==> src/rtl/timerio.sv <==
// timerio: programmable interval timer slave in the cpu11 I/O window.
// An 8-bit prescaler feeds a 16-bit down-counter with auto-reload/one-shot, TF/irq and a square-wave pin.
module timerio #(
    parameter logic [7:0]  PRE_DEFAULT    = 8'd11,
    parameter logic [15:0] RELOAD_DEFAULT = 16'hFFFF
) (
    input  logic       clk,
    input  logic       rst,
    input  logic [2:0] AD,
    input  logic [7:0] DI,
    output logic [7:0] DO,
    input  logic       rw,
    input  logic       cs,
    output logic       irq,
    output logic       tmr_out
);

    typedef enum logic [2:0] {
        REG_CTRL = 3'd0,
        REG_STAT = 3'd1,
        REG_PRE  = 3'd2,
        REG_RLDH = 3'd3,
        REG_RLDL = 3'd4,
        REG_CNTH = 3'd5,
        REG_CNTL = 3'd6,
        REG_NONE = 3'd7
    } reg_sel_t;

    logic        r_en;
    logic        r_ie;
    logic        r_oneshot;
    logic        r_tf;
    logic [7:0]  r_pre;
    logic [7:0]  r_pcnt;
    logic [7:0]  r_stage;
    logic [15:0] r_reload;
    logic [15:0] r_cnt;
    logic [7:0]  r_shadow;
    logic        r_irq;
    logic        r_tmr;

    reg_sel_t    w_sel;
    logic        w_wr;
    logic        w_rd;
    logic        w_wr_ctrl;
    logic        w_wr_stat;
    logic        w_wr_pre;
    logic        w_wr_rldh;
    logic        w_wr_rldl;
    logic        w_rd_cnth;
    logic        w_tick;
    logic        w_underflow;
    logic        w_en_next;
    logic        w_ie_next;
    logic        w_tf_next;
    logic [15:0] w_load_val;

    assign w_sel     = reg_sel_t'(AD);
    assign w_wr      = cs & ~rw;
    assign w_rd      = cs & rw;
    assign w_wr_ctrl = w_wr && (w_sel == REG_CTRL);
    assign w_wr_stat = w_wr && (w_sel == REG_STAT);
    assign w_wr_pre  = w_wr && (w_sel == REG_PRE);
    assign w_wr_rldh = w_wr && (w_sel == REG_RLDH);
    assign w_wr_rldl = w_wr && (w_sel == REG_RLDL);
    assign w_rd_cnth = w_rd && (w_sel == REG_CNTH);

    assign w_load_val  = {r_stage, DI};
    assign w_tick      = r_en && (r_pcnt == r_pre);
    assign w_underflow = w_tick && (r_cnt == 16'd0);

    // A CPU write to CTRL overrides the one-shot auto-disable on the same edge.
    assign w_en_next = w_wr_ctrl ? DI[0] :
                       (w_underflow && r_oneshot) ? 1'b0 : r_en;
    assign w_ie_next = w_wr_ctrl ? DI[1] : r_ie;
    assign w_tf_next = w_underflow ? 1'b1 :
                       (w_wr_stat && DI[0]) ? 1'b0 : r_tf;

    always_ff @(posedge clk or negedge rst) begin
        if (!rst) begin
            r_en      <= 1'b0;
            r_ie      <= 1'b0;
            r_oneshot <= 1'b0;
        end else begin
            r_en <= w_en_next;
            r_ie <= w_ie_next;
            if (w_wr_ctrl) begin
                r_oneshot <= DI[2];
            end
        end
    end

    always_ff @(posedge clk or negedge rst) begin
        if (!rst) begin
            r_tf  <= 1'b0;
            r_irq <= 1'b0;
        end else begin
            r_tf  <= w_tf_next;
            r_irq <= w_tf_next & w_ie_next;
        end
    end

    always_ff @(posedge clk or negedge rst) begin
        if (!rst) begin
            r_pre   <= PRE_DEFAULT;
            r_stage <= 8'h00;
        end else begin
            if (w_wr_pre) begin
                r_pre <= DI;
            end
            if (w_wr_rldh) begin
                r_stage <= DI;
            end
        end
    end

    // Prescaler restarts on PRE or RLD_L writes and idles at zero while disabled.
    always_ff @(posedge clk or negedge rst) begin
        if (!rst) begin
            r_pcnt <= 8'h00;
        end else if (w_wr_pre || w_wr_rldl || !r_en) begin
            r_pcnt <= 8'h00;
        end else if (w_tick) begin
            r_pcnt <= 8'h00;
        end else begin
            r_pcnt <= r_pcnt + 8'd1;
        end
    end

    always_ff @(posedge clk or negedge rst) begin
        if (!rst) begin
            r_reload <= RELOAD_DEFAULT;
            r_cnt    <= RELOAD_DEFAULT;
        end else if (w_wr_rldl) begin
            r_reload <= w_load_val;
            r_cnt    <= w_load_val;
        end else if (w_tick) begin
            r_cnt <= (r_cnt == 16'd0) ? r_reload : (r_cnt - 16'd1);
        end
    end

    always_ff @(posedge clk or negedge rst) begin
        if (!rst) begin
            r_tmr <= 1'b0;
        end else if (w_underflow) begin
            r_tmr <= ~r_tmr;
        end
    end

    // Reading CNT_H freezes the low byte so a following CNT_L read cannot tear.
    always_ff @(posedge clk or negedge rst) begin
        if (!rst) begin
            r_shadow <= 8'h00;
        end else if (w_rd_cnth) begin
            r_shadow <= r_cnt[7:0];
        end
    end

    always_comb begin
        DO = 8'h00;
        case (w_sel)
            REG_CTRL: DO = {5'b00000, r_oneshot, r_ie, r_en};
            REG_STAT: DO = {r_en, 6'b000000, r_tf};
            REG_PRE:  DO = r_pre;
            REG_RLDH: DO = r_stage;
            REG_CNTH: DO = r_cnt[15:8];
            REG_CNTL: DO = r_shadow;
            default:  DO = 8'h00;
        endcase
    end

    assign irq     = r_irq;
    assign tmr_out = r_tmr;

endmodule

==> config.mk <==
export PLATFORM = ihp-sg13g2
export DESIGN_NAME = timerio
export DESIGN_NICKNAME = d
export VERILOG_FILES = /design/src/rtl/timerio.sv
export SDC_FILE = /design/constraint.sdc
export NUM_CORES = 1
export LEC_CHECK = 0
export ABC_AREA = 1
export ABC_CLOCK_PERIOD_IN_PS = 3900
export BUFFER_PORTS_ARGS = -buffer_cell sg13g2_buf_2
export CAP_MARGIN = 20
export CORE_AREA = 18 18 129 132
export DETAILED_ROUTE_END_ITERATION = 6
export DIE_AREA = 0 0 147 150
export PLACE_DENSITY_LB_ADDON = 0.25
export SLEW_MARGIN = 20
export SYNTH_ARGS = -nofsm -noshare
export SYNTH_HDL_FRONTEND = slang
export SYNTH_SLANG_ARGS = --single-unit
==> constraint.sdc <==
create_clock -name clk -period 3.9 [get_ports clk]
set_input_delay 0.585 -clock clk [delete_from_list [all_inputs] [get_ports clk]]
set_output_delay 0.585 -clock clk [all_outputs]
set_load 0.01 [all_outputs]
==> ihp-sg13g2_excerpts/config.mk <==
# From ihp-sg13g2/config.mk (excerpt)
# The design's config.mk overrides what is set with ?=.
export DONT_USE_CELLS += \
sg13g2_lgcp_1 \
sg13g2_sighold \
sg13g2_slgcp_1 \
sg13g2_dfrbp_2
export CORE_MARGIN ?= 17.5
export PLACE_DENSITY ?= 0.65
export MIN_ROUTING_LAYER    ?= Metal2
export MAX_ROUTING_LAYER    ?= Metal5
==> ihp-sg13g2_excerpts/tech.lef <==
# From ihp-sg13g2/lef/sg13g2_tech.lef (excerpt)
LAYER Metal1
  TYPE ROUTING ;
  DIRECTION HORIZONTAL ;
  PITCH 0.42 ;
  WIDTH 0.16 ;
END Metal1
LAYER Metal2
  TYPE ROUTING ;
  DIRECTION VERTICAL ;
  PITCH 0.48 ;
  WIDTH 0.20 ;
END Metal2
LAYER Metal3
  TYPE ROUTING ;
  DIRECTION HORIZONTAL ;
  PITCH 0.42 ;
  WIDTH 0.20 ;
END Metal3
LAYER Metal4
  TYPE ROUTING ;
  DIRECTION VERTICAL ;
  PITCH 0.48 ;
  WIDTH 0.20 ;
END Metal4
LAYER Metal5
  TYPE ROUTING ;
  DIRECTION HORIZONTAL ;
  PITCH 0.42 ;
  WIDTH 0.20 ;
END Metal5
# From ihp-sg13g2/lef/sg13g2_stdcell.lef (excerpt)
SITE CoreSite
  CLASS CORE ;
  SIZE 0.48 BY 3.78 ;
END CoreSite
==> ihp-sg13g2_excerpts/setRC.tcl <==
# From ihp-sg13g2/setRC.tcl (excerpt)
# Resistance in kohm and capacitance in pF, per um of wire. Final timing uses extracted values instead.
set_layer_rc -layer Metal2 -resistance 2.53519E-03 -capacitance 1.69121E-04
set_layer_rc -layer Metal3 -resistance 1.54329E-03 -capacitance 1.82832E-04
set_layer_rc -layer Metal4 -resistance 6.31424E-04 -capacitance 1.66454E-04
set_layer_rc -layer Metal5 -resistance 6.84051E-04 -capacitance 8.57431E-05
set_wire_rc -signal -resistance 2.07259E-03 -capacitance 1.73072E-04
set_wire_rc -clock -resistance 2.48603E-03 -capacitance 1.44812E-04
==> ihp-sg13g2_excerpts/cells.lib <==
/* Parts of the Liberty data used for synthesis and timing (excerpt, values as in the source). It
   holds, for a selection of cell families, the type with the most total area after synthesis of the
   first run. Some cells of the worst setup path after synthesis of the first run are included. Some
   of that path's arcs have their delay table, with only the index points near the path's slews and
   loads. Where several tables fit an arc's edges, the slowest sets its delay; tables that set no
   delay on this path are left out. Everything else is left out. */
/* ihp-sg13g2/lib/sg13g2_stdcell_typ_1p20V_25C.lib */
library (sg13g2_stdcell_typ_1p20V_25C) {
  delay_model : table_lookup;
  capacitive_load_unit (1,pf);
  leakage_power_unit : "1pW";
  time_unit : "1ns";
  voltage_unit : "1V";
  input_threshold_pct_fall : 50;
  input_threshold_pct_rise : 50;
  nom_temperature : 25;
  nom_voltage : 1.2;
  output_threshold_pct_fall : 50;
  output_threshold_pct_rise : 50;
  slew_lower_threshold_pct_fall : 20;
  slew_lower_threshold_pct_rise : 20;
  slew_upper_threshold_pct_fall : 80;
  slew_upper_threshold_pct_rise : 80;
  operating_conditions (sg13g2_stdcell_typ_1p20V_25C) {
    process : 1;
    temperature : 25;
    voltage : 1.2;
  }
  lu_table_template (TIMING_DELAY_7x7ds1) {
    variable_1 : input_net_transition;
    variable_2 : total_output_net_capacitance;
  }
  cell (sg13g2_a21oi_1) {
    area : 9.072;
    cell_leakage_power : 114.477;
    pin (Y) {
      direction : "output";
      function : "!((A1*A2)+B1)";
      max_capacitance : 0.3;
    }
    pin (A1) {
      direction : "input";
      capacitance : 0.00301392;
    }
    pin (A2) {
      direction : "input";
      capacitance : 0.00304949;
    }
    pin (B1) {
      direction : "input";
      capacitance : 0.00287829;
    }
  }
  cell (sg13g2_a22oi_1) {
    area : 10.8486;
    pin (Y) {
      direction : "output";
      function : "!((A1*A2)+(B1*B2))";
      max_capacitance : 0.3;
      timing () {
        related_pin : "A1";
        timing_sense : negative_unate;
        timing_type : combinational;
        when : "(A2 * B1)";
        cell_fall (TIMING_DELAY_7x7ds1) {
          index_1 ("0.3294, 0.6408, 1.263");
          index_2 ("0.001, 0.0234, 0.039");
          values ( \
            "0.125164, 0.278817, 0.357611", \
            "0.165257, 0.368365, 0.467166", \
            "0.218782, 0.495993, 0.626001" \
          );
        }
      }
    }
    pin (A1) {
      direction : "input";
      capacitance : 0.00310361;
    }
    pin (A2) {
      direction : "input";
      capacitance : 0.00309569;
    }
    pin (B1) {
      direction : "input";
      capacitance : 0.00303787;
    }
    pin (B2) {
      direction : "input";
      capacitance : 0.00301539;
    }
  }
  cell (sg13g2_dfrbpq_1) {
    area : 48.9888;
    cell_leakage_power : 510.516;
    pin (Q) {
      direction : "output";
      function : "IQ";
      max_capacitance : 0.3;
    }
    pin (CLK) {
      direction : "input";
      capacitance : 0.00276968;
    }
    pin (D) {
      direction : "input";
      capacitance : 0.00141962;
    }
    pin (RESET_B) {
      direction : "input";
      capacitance : 0.00508666;
    }
    ff (IQ,IQN) {
      clear : "RESET_B'";
      clocked_on : "CLK";
      next_state : "D";
    }
  }
  cell (sg13g2_inv_1) {
    area : 5.4432;
    pin (Y) {
      direction : "output";
      function : "!(A)";
      max_capacitance : 0.3;
      timing () {
        related_pin : "A";
        timing_sense : negative_unate;
        timing_type : combinational;
        cell_fall (TIMING_DELAY_7x7ds1) {
          index_1 ("0.0186, 0.0966");
          index_2 ("0.001, 0.0234, 0.039");
          values ( \
            "0.0198838, 0.0721482, 0.106608", \
            "0.0396842, 0.11785, 0.155482" \
          );
        }
      }
    }
    pin (A) {
      direction : "input";
      capacitance : 0.00286745;
    }
  }
  cell (sg13g2_nand2_1) {
    area : 7.2576;
    cell_leakage_power : 81.2456;
    pin (Y) {
      direction : "output";
      function : "!(A*B)";
      max_capacitance : 0.3;
    }
    pin (A) {
      direction : "input";
      capacitance : 0.00288593;
    }
    pin (B) {
      direction : "input";
      capacitance : 0.00297812;
    }
  }
  cell (sg13g2_nand3_1) {
    area : 9.072;
    pin (Y) {
      direction : "output";
      function : "!(A*B*C)";
      max_capacitance : 0.3;
      timing () {
        related_pin : "C";
        timing_sense : negative_unate;
        timing_type : combinational;
        cell_rise (TIMING_DELAY_7x7ds1) {
          index_1 ("0.0966, 0.174");
          index_2 ("0.001, 0.0234");
          values ( \
            "0.0617536, 0.139592", \
            "0.0792797, 0.175198" \
          );
        }
      }
    }
    pin (A) {
      direction : "input";
      capacitance : 0.00287977;
    }
    pin (B) {
      direction : "input";
      capacitance : 0.00300949;
    }
    pin (C) {
      direction : "input";
      capacitance : 0.00297917;
    }
  }
  cell (sg13g2_nor2_1) {
    area : 7.2576;
    cell_leakage_power : 82.9235;
    pin (Y) {
      direction : "output";
      function : "!(A+B)";
      max_capacitance : 0.3;
    }
    pin (A) {
      direction : "input";
      capacitance : 0.00304068;
    }
    pin (B) {
      direction : "input";
      capacitance : 0.00291906;
    }
  }
  cell (sg13g2_nor3_1) {
    area : 9.072;
    pin (Y) {
      direction : "output";
      function : "!(A+B+C)";
      max_capacitance : 0.3;
      timing () {
        related_pin : "C";
        timing_sense : negative_unate;
        timing_type : combinational;
        cell_rise (TIMING_DELAY_7x7ds1) {
          index_1 ("0.0186, 0.0966, 0.174");
          index_2 ("0.0234, 0.039");
          values ( \
            "0.255903, 0.392517", \
            "0.28532, 0.42247", \
            "0.315647, 0.452484" \
          );
        }
      }
    }
    pin (A) {
      direction : "input";
      capacitance : 0.00301098;
    }
    pin (B) {
      direction : "input";
      capacitance : 0.00302226;
    }
    pin (C) {
      direction : "input";
      capacitance : 0.00289876;
    }
  }
}
* Cells and area after synthesis of the first run, for the excerpt's cell types
** Instances and area
- dfrbpq_1 :: number 70, total area 3429.2 um2
- nand2_1 :: number 101, total area 733.0 um2
- nor2_1 :: number 55, total area 399.2 um2
- a21oi_1 :: number 33, total area 299.4 um2
- inv_1 :: number 44, total area 239.5 um2
- nor3_1 :: number 22, total area 199.6 um2
- a22oi_1 :: number 13, total area 141.0 um2
- nand3_1 :: number 11, total area 99.8 um2
- types not in the excerpt (20) :: number 103, total area 1075.9 um2
- all cells :: number 452, total area 6616.6 um2

* Slew, load and delay along the worst setup path after synthesis of the first run
OpenSTA, ideal clock, no wires.
** Launch
- Path type :: input to output
- Arrival at the input port :: 0.5850 ns
** Arc by arc
- inv_1 :: arc A -> Y, edge in and out rise -> fall, input slew 0.0000 ns, fanout 3, load 0.0089 pF, arc delay 0.0314 ns, output arrival 0.6164 ns
- nor3_1 :: arc C -> Y, edge in and out fall -> rise, input slew 0.0297 ns, fanout 9, load 0.0272 pF, arc delay 0.2932 ns, output arrival 0.9096 ns
- a22oi_1 :: arc A1 -> Y, edge in and out rise -> fall, input slew 0.3691 ns, fanout 1, load 0.0029 pF, arc delay 0.1435 ns, output arrival 1.0531 ns
- nand3_1 :: arc C -> Y, edge in and out fall -> rise, input slew 0.1008 ns, fanout 1, load 0.0100 pF, arc delay 0.0944 ns, output arrival 1.1475 ns
** End of the path
- Arrival time :: 1.1475 ns
- Required time :: 3.3150 ns
- Setup slack :: 2.1675 ns

==> results of run 1 <==
[registers in the layout, indices dropped and copies added (netlist names)]
name	flops
r_ie	1
r_cnt	16
r_tf	1
tmr_out	1
r_en	1
r_stage	8
r_shadow	8
r_pcnt	8
irq	1
r_oneshot	1
r_pre	8
r_reload	16
[worst reg2reg max path: stages, from the launching register on]
cell and delay, ps:
dfrbpq_1 250, nand2_2 110, nor3_2 100, nand4_1 280
nor3_2 170, nand4_1 280, nor2_2 120, nand2_2 90
nor3_2 150, buf_1 220, nand2b_2 100, xnor2_1 100
[metrics by stage]
stage	setup WS (ps)	power, µW
after global routing	1630	2160
after CTS	1740	2070
after floorplan	2170	1450
final	1750	2070
after detailed placement	1750	1550
after global placement	1800	1540
[power groups by stage]
stage                     sequential, µW  clock [µW]  combinational, µW
after floorplan                     1250           0                200
after global placement              1280           0                261
after detailed placement            1280           0                267
after CTS                           1280         529                269
after global routing                1290         562                306
final                               1280         521                270
[final cells by class]
cell class / instances / area (µm²)
fill: 661 / 4710
sequential: 70 / 3430
multi-input combinational: 323 / 2820
timing repair buffer: 55 / 443
clock buffer: 17 / 392
inverter: 45 / 247
clock inverter: 10 / 54.4
[worst max-delay path by stage]
stage                from             endpoint  slack (ps)  depth (start not counted)
CTS                 AD[1]                DO[7]        1740                          6
floorplan           AD[1]                DO[0]        2170                          4
detailed placement  AD[1]                DO[7]        1750                          6
finish              AD[1]                DO[7]        1750                          6
global placement       cs  r_pcnt[6]$_DFF_PN0_        1800                          8
global route        AD[1]                DO[7]        1630                          6
[cells by family (layout without fill, tap and decap cells)]
kind of cell	Yosys count	after routing	share of synthesized area, %
AND/OR/NAND/NOR	235	235	29.2
flip-flops	70	70	51.8
buffers and inverters	59	127	5.51
AO/OA/AOI/OAI	78	78	11.2
XOR/XNOR	8	8	1.75
multiplexers	2	2	0.548
[per-layer routing]
metal   share of wire, %  global-route usage (%)  up-vias  wire [µm]
Metal1                 -                       -     1675          -
Metal2                48                    21.0     1479       6140
Metal3                46                    13.5      119       5920
Metal4               5.1                   0.194        5        649
Metal5              0.45                  0.0971        -         57
[cells in the final DEF (no fill, tap or decap), drive strengths merged, types with 2 or more instances in the layout]
cell,instances
nor4,3
o21ai,30
nand2b,7
buf,72
dfrbpq,70
xnor2,5
nor3,27
mux2,2
a22oi,13
nor2,56
inv,55
nor2b,7
or2,5
nand3,11
nand4,14
nand2,103
a21oi,33
xor2,3
==> impl_metrics.py, run 1 <==
metrics = {
    "status": {
        "outcome": "complete, but fails checks",
        "violations": "max-fanout violations",
    },
    "die": {
        "rows": 29,
        "core-area_um2": 12100,
        "ios": 25,
        "dieWidth_um": 147,
        "die_h_um": 150,
        "start_util_pct": 54.7,
        "tap_cells": 0,
        "fp.dieArea_um2": 22100,
    },
    "clocking": {
        "cts.clk_slew.worst_paths_ps": 30,
        "hold_buffers": 0,
        "cts_tree": "built",
        "clk_latency_ps": 340,
        "cts_sinks": 70,
        "cts.repair.resized": 0,
        "htreeDepth": 4,
        "cts_setup_buffers": 0,
        "cts_made_buffers": 17,
        "clockBufferDepth": 2,
        "clockRootBuffer": "buf_4",
    },
    "setup_path": {
        "r2r-start": "r_cnt[1]$_DFFE_PN1P_",
        "cp-start-kind": "input port",
        "cp-end-kind": "output pin",
        "cpMostUsedCell": "buf_2",
        "path_class": "in -> out",
        "critPathTopFamily": "simple AND/OR/NAND/NOR gates",
        "r2r_slack_ps": 1810,
        "regToRegEndpoint": "tmr_out$_DFFE_PN0P_",
        "r2r.worst_path.cells": 11,
        "arrival_ps": 1560,
        "max_stage_delay_ps": 510,
        "crit_chain": "buf_2, inv_1, nor3_1, a22oi_1, nand4_1, buf_2",
        "cp.required_ps": 3310,
        "crit_slowest_cell": "nor3_1",
        "crit_buf_inv": 3,
        "cp_max_fo": 8,
    },
    "routing": {
        "routed_via_density": 6.30,
        "drc": 0,
        "routed_wl_mm": 12.8,
        "num_vias": 3278,
        "drt_first_pass_iters": 5,
        "postRouteAntennaNets": 0,
        "drtIter0Drc": 215,
        "wl_per_cell_um": 24.5,
    },
    "global_route": {
        "antenna_found_initial": 0,
        "grt_pass1_vias": 3300,
        "grt_usage_pct": 8.46,
        "grt_pass1_wl_mm": 20.5,
        "grt_start_max_net_pins": 17,
        "grt_remaining_overflow": 0,
    },
    "synth": {
        "yosysWarnings": 1,
        "synth_area_um2": 6620,
        "syn_nets": 467,
        "ys.flop_type": "dfrbpq_1",
        "ys_ff_latch": 70,
        "synth_cell_types": 28,
        "synth_area_leaders": "dfrbpq_1 (52%), nand2_1 (11%), nor2_1 (6.0%)",
        "synth.avg_cell_area_um2": 14.6,
        "yosys.cell_count.top_type": "nand2_1",
        "yosysTopAreaCell": "dfrbpq_1",
        "yosysSeqAreaShare_pct": 51.8,
        "postSynthCellCount": 452,
        "synthTopCellsByCount": "nand2_1 (101), dfrbpq_1 (70), nor2_1 (55), inv_1 (44), a21oi_1 (33)",
        "yosysTopAreaCellShare_pct": 51.8,
    },
    "timing": {
        "drv_slew": 0,
        "final-setup-viol-count": 0,
        "hold_viol_final": 0,
        "drv_fanout": 1,
        "post-route-period-util_pct": 55.1,
        "fmax_ghz": 0.466,
        "tightest_slew_ps": 634,
        "holdWs_ps": 279,
        "skew_ps": 3.76,
        "post-route-min-period_ps": 2150,
        "tns_ps": 0,
        "relSlewSlack_pct": 74.7,
        "rsz0062_at_grt": "false",
    },
    "cells_and_area": {
        "post-route-util_pct": 61.0,
        "area_delta_synth_final_pct": 11.7,
        "design_area_um2": 7390,
        "insertedDiodeCount": 0,
        "drive_gt1_share_pct": 9.81,
        "fin_cells": 520,
        "fin_nets": 527,
    },
    "pwr": {
        "internal-power_uw": 1610,
        "p_leak_uw": 0.327,
        "power_frac_comb_pct": 13.1,
        "power_switching_uw": 454,
        "ir_drop_mv": 3.09,
        "p_per_area_nw_per_um2": 280,
        "switching_share_pct": 21.9,
        "pwr-share-clk_pct": 25.2,
        "p_seq_share_pct": 61.8,
    },
    "flow_run": {
        "maxCapViolations": 0,
    },
    "placement": {
        "gp_congestion": 0.471,
        "placed_area_um2": 6940,
        "dp_hpwl_mm": 9.87,
        "port_buffers": 24,
        "dp.cells": 493,
    },
    "hold_path": {
        "holdPathEnd": "tmr_out$_DFFE_PN0P_",
        "holdPathStages": 1,
        "worst_hold_startpoint": "tmr_out$_DFFE_PN0P_",
        "hold_class": "reg -> reg",
    },
}
Note: power is estimated with default switching activity, not from simulation.
==> run 2, diff against run 1 <==
ABC_AREA = 0   (was 1)
ABC_CLOCK_PERIOD_IN_PS = 2200   (was 3900)
clock period = 2.2 ns   (was 3.9 ns; I/O delays follow)
==> impl_metrics.py, run 2 <==
metrics = {
    "status": {
        "outcome": "complete, but fails checks",
        "violations": "max-fanout violations",
    },
    "synth": {
        "yosysTopAreaCell": "dfrbpq_1",
        "syn_nets": 381,
        "ys.flop_type": "dfrbpq_1",
        "synthTopCellsByCount": "dfrbpq_1 (70), o21ai_1 (33), nand2_1 (30), nor2_1 (27), mux2_1 (22)",
        "synth_area_um2": 6560,
        "synth_cell_types": 33,
        "yosysSeqAreaShare_pct": 52.3,
        "postSynthCellCount": 366,
        "yosysTopAreaCellShare_pct": 52.3,
        "synth.avg_cell_area_um2": 17.9,
        "yosys.cell_count.top_type": "dfrbpq_1",
        "synth_area_leaders": "dfrbpq_1 (52%), mux2_1 (6.1%), o21ai_1 (4.6%)",
        "yosysWarnings": 1,
        "ys_ff_latch": 70,
    },
    "placement": {
        "port_buffers": 24,
        "placed_area_um2": 6860,
        "gp_congestion": 0.479,
        "dp.cells": 407,
        "dp_hpwl_mm": 9.55,
    },
    "setup_path": {
        "critPathTopFamily": "buffers and inverters",
        "cp-end-kind": "output pin",
        "r2r.worst_path.cells": 5,
        "r2r_slack_ps": 560,
        "crit_chain": "buf_2, buf_1, buf_1, mux2_1, a22oi_1, nand2b_1, o21ai_1, buf_2",
        "arrival_ps": 1380,
        "crit_buf_inv": 4,
        "r2r-start": "r_pcnt[6]$_DFF_PN0_",
        "max_stage_delay_ps": 270,
        "cp_max_fo": 8,
        "path_class": "in -> out",
        "crit_slowest_cell": "buf_1",
        "cp-start-kind": "input port",
        "cp.required_ps": 1870,
        "regToRegEndpoint": "r_en$_DFFE_PN0P_",
    },
    "die": {
        "tap_cells": 0,
        "start_util_pct": 54.2,
        "dieWidth_um": 147,
        "die_h_um": 150,
        "rows": 29,
        "ios": 25,
        "core-area_um2": 12100,
        "fp.dieArea_um2": 22100,
    },
    "clocking": {
        "cts_made_buffers": 17,
        "clockBufferDepth": 2,
        "clk_latency_ps": 340,
        "cts.clk_slew.worst_paths_ps": 30,
        "htreeDepth": 4,
        "cts_sinks": 70,
        "clockRootBuffer": "buf_4",
        "cts.repair.resized": 0,
        "cts_setup_buffers": 0,
        "cts_tree": "built",
        "hold_buffers": 0,
    },
    "hold_path": {
        "holdPathStages": 2,
        "worst_hold_startpoint": "DI[6]",
        "hold_class": "in -> reg",
        "holdPathEnd": "r_reload[6]$_DFFE_PN1P_",
    },
    "global_route": {
        "grt_pass1_vias": 2970,
        "grt_pass1_wl_mm": 20.0,
        "grt_start_max_net_pins": 17,
        "antenna_found_initial": 0,
        "grt_remaining_overflow": 0,
        "grt_usage_pct": 8.27,
    },
    "pwr": {
        "p_per_area_nw_per_um2": 490,
        "power_frac_comb_pct": 12.1,
        "ir_drop_mv": 4.88,
        "pwr-share-clk_pct": 25.9,
        "internal-power_uw": 2830,
        "p_seq_share_pct": 62.0,
        "p_total_uw": 3580,
        "p_leak_uw": 0.339,
        "switching_share_pct": 21.0,
        "power_switching_uw": 752,
    },
    "timing": {
        "relSlewSlack_pct": 80.4,
        "post-route-period-util_pct": 77.8,
        "final-setup-viol-count": 0,
        "tns_ps": 0,
        "drv_fanout": 1,
        "tightest_slew_ps": 491,
        "skew_ps": 5.93,
        "fmax_ghz": 0.585,
        "rsz0062_at_grt": "false",
        "drv_slew": 0,
        "hold_viol_final": 0,
        "post-route-min-period_ps": 1710,
    },
    "routing": {
        "routed_via_density": 7.06,
        "postRouteAntennaNets": 0,
        "drtIter0Drc": 217,
        "num_vias": 3066,
        "wl_per_cell_um": 29.4,
        "routed_wl_mm": 12.8,
        "drt_first_pass_iters": 4,
        "drc": 0,
    },
    "cells_and_area": {
        "fin_cells": 434,
        "final_common_cell": "dfrbpq_1",
        "drive_gt1_share_pct": 11.8,
        "fin_nets": 441,
        "design_area_um2": 7310,
        "insertedDiodeCount": 0,
        "mostFrequentLayoutCells": "dfrbpq_1 (70), buf_1 (35), o21ai_1 (33)",
        "area_delta_synth_final_pct": 11.4,
        "post-route-util_pct": 60.4,
        "top_regs": "r_cnt x16, r_reload x16",
    },
    "flow_run": {
        "maxCapViolations": 0,
    },
}
## run 2: cell types whose count changed after synthesis, moves of 6 or more
cell / change
nor2_1: -28
and4_1: +8
a21oi_1: -12
nand2_1: -71
buf_1: -6
buf_2: +10
mux2_1: +20
nand2b_1: +7
a221oi_1: +16
nor3_1: -12
inv_1: -33
## run 2: logic make-up (layout without fill, tap and decap cells)
kind of cell	Yosys count	in the layout	synth area share, %
AND/OR/NAND/NOR	141	141	20.1
AO/OA/AOI/OAI	84	84	13.5
multiplexers	23	23	6.67
buffers and inverters	32	100	3.95
XOR/XNOR	16	16	3.54
flip-flops	70	70	52.3
## run 2: worst max-delay path by stage
stage | startpoint | endpoint | slack, ps | depth (start not counted)
after floorplan | AD[2] | DO[5] | 860 | 6
after global placement | AD[2] | DO[5] | 480 | 8
final | AD[2] | DO[6] | 490 | 8
after global routing | r_pcnt[5]$_DFF_PN0_ | r_cnt[6]$_DFFE_PN1P_ | 320 | 5
after CTS | AD[2] | DO[5] | 490 | 8
after detailed placement | AD[2] | DO[5] | 500 | 8
## run 2: layer usage
metal | up-vias | GRT usage, % | routed length (µm)
Metal1 | 1513 | - | -
Metal2 | 1472 | 21.0 | 6370
Metal3 | 79 | 13.1 | 5920
Metal4 | 2 | 0.0430 | 454
Metal5 | - | 0 | 31
## run 2: power by group through the flow
stage               registers, µW  clock network [µW]  logic (µW)
floorplan                    2170                   0         324
CTS                          2220                 940         433
finish                       2220                 929         434
detailed placement           2230                   0         431
global route                 2240                 996         482
global placement             2230                   0         423
## run 2: final cells by class
type	count	area (µm²)
clock buffers	17	392
clock inverters	10	54.4
fillers	626	4800
inverters	11	59.9
multi-input cells	264	2870
flip-flops and latches	70	3430
repair buffers	62	499
## run 2: stage by stage
step | worst slack [ps] | hold slack, ps
after detailed placement | 498 | 275
after global routing | 318 | 156
after CTS | 493 | 159
after floorplan | 863 | 260
final | 489 | 167
after global placement | 479 | 273
## run 2: worst register-to-register path: stages (launching register included)
cell and delay, ps:
dfrbpq_1 220, xnor2_1 140, nand4_1 370, nor3_1 470, nand4_1 220, and2_1 110
==> run 3, diff against run 2 <==
ABC_CLOCK_PERIOD_IN_PS = 1700   (was 2200)
clock period = 1.7 ns   (was 2.2 ns; I/O delays follow)
==> impl_metrics.py, run 3 (synthesis results as in run 2) <==
metrics = {
    "status": {
        "outcome": "complete, but fails checks",
        "violations": "max-fanout violations",
    },
    "cells_and_area": {
        "area_delta_synth_final_pct": 12.2,
        "insertedDiodeCount": 0,
        "fin_nets": 449,
        "drive_gt1_share_pct": 11.3,
        "mostFrequentLayoutCells": "dfrbpq_1 (70), buf_1 (44), o21ai_1 (33)",
        "n_fill_cell": 616,
        "final_common_cell": "dfrbpq_1",
        "top_regs": "r_cnt x16, r_reload x16",
        "design_area_um2": 7360,
    },
    "clocking": {
        "clockBufferDepth": 2,
        "clockRootBuffer": "buf_4",
        "cts.repair.resized": 0,
        "cts.clk_slew.worst_paths_ps": 30,
        "cts_made_buffers": 17,
        "cts_tree": "built",
        "cts_setup_buffers": 0,
        "clk_latency_ps": 330,
        "htreeDepth": 4,
        "cts_sinks": 70,
        "hold_buffers": 0,
    },
    "routing": {
        "postRouteAntennaNets": 0,
        "drt_first_pass_iters": 4,
        "metal2Wirelength_mm": 6.44,
        "routed_wl_mm": 12.9,
        "num_vias": 3074,
        "dr_wl_metal4_um": 641,
        "drc": 0,
        "routed_via_density": 6.95,
        "wl_per_cell_um": 29.2,
        "drtIter0Drc": 208,
        "wl_metal3_mm": 5.83,
    },
    "die": {
        "tap_cells": 0,
        "start_util_pct": 54.2,
        "dieWidth_um": 147,
        "fp.dieArea_um2": 22100,
        "rows": 29,
        "ios": 25,
        "die_h_um": 150,
        "core-area_um2": 12100,
    },
    "timing": {
        "skew_ps": 4.50,
        "rsz0062_at_grt": "false",
        "post-route-min-period_ps": 1560,
        "drv_fanout": 1,
        "fmax_ghz": 0.640,
        "hold_viol_final": 0,
        "post-route-period-util_pct": 91.9,
        "tns_ps": 0,
        "relSlewSlack_pct": 81.0,
        "tightest_slew_ps": 476,
        "drv_slew": 0,
        "final-setup-viol-count": 0,
    },
    "placement": {
        "dp_hpwl_mm": 9.80,
        "port_buffers": 24,
        "gp_congestion": 0.477,
        "placed_area_um2": 6920,
    },
    "pwr": {
        "p_per_area_nw_per_um2": 629,
        "p_total_uw": 4630,
        "ir_drop_mv": 7.63,
        "p_leak_uw": 0.337,
    },
    "global_route": {
        "grt_remaining_overflow": 0,
        "antenna_found_initial": 0,
        "grt_usage_pct": 8.41,
        "grt_start_max_net_pins": 17,
        "grt_pass1_wl_mm": 20.5,
        "grt_pass1_vias": 3124,
    },
    "setup_path": {
        "cp-start-kind": "register",
        "cp.required_ps": 1890,
        "cp-end-kind": "register",
        "arrival_ps": 1750,
        "cp_max_fo": 8,
        "path_class": "reg -> reg",
    },
    "hold_path": {
        "hold_class": "in -> reg",
    },
    "flow_run": {
        "maxCapViolations": 0,
    },
}
## run 3: through the flow
stage	hold slack (ps)	setup slack, ps	util [%]	cells
6_report	96.4	137	60.8	442
5_1_grt	76.1	33.8	60.8	442
4_1_cts	76.6	144	60.8	442
3_5_place_dp	276	162	57.2	415
3_3_place_gp	274	214	57.2	415
2_1_floorplan	260	487	-	366
## run 3: layout make-up
| class | instances | area [µm²] | share of cell area (%) |
|---|---|---|---|
| multi-input combinational | 264 | 2870 | 39.0 |
| timing repair buffer | 70 | 555 | 7.54 |
| inverter | 11 | 59.9 | 0.813 |
| clock buffer | 17 | 392 | 5.32 |
| clock inverter | 10 | 54.4 | 0.739 |
| sequential | 70 | 3430 | 46.6 |
## run 3: path summary, 6_finish.rpt
kind / startpoint / to / slack, ps / cells after the start
min in group asynchronous: rst / r_cnt[4]$_DFFE_PN1P_ / 170 / 1
max reg2reg: r_pcnt[5]$_DFF_PN0_ / r_cnt[6]$_DFFE_PN1P_ / 140 / 6
max: r_pcnt[5]$_DFF_PN0_ / r_cnt[6]$_DFFE_PN1P_ / 140 / 6
min: DI[7] / r_reload[7]$_DFFE_PN1P_ / 100 / 2
max in group asynchronous: rst / r_shadow[2]$_DFFE_PN0P_ / 1020 / 3
min reg2reg: r_shadow[4]$_DFFE_PN0P_ / r_shadow[4]$_DFFE_PN0P_ / 290 / 2
## run 3: power breakdown
part	switching, µW	internal [µW]
logic	288	276
clock network	467	726
registers	211	2660
total	965	3660
## run 3: critical path, stage by stage (launching register included)
cell	delay (ps)
dfrbpq_1	230
xnor2_1	120
nand4_1	190
buf_1	180
nor4_1	390
a221oi_1	180
a221oi_1	120
## run 3: metal layers
layer   vias up  share of wire, %  GRT usage [%]
Metal5        -                 0              0
Metal1     1535                 -              -
Metal3      101                45           13.4
Metal4        0               5.0          0.151
Metal2     1438                50           21.1
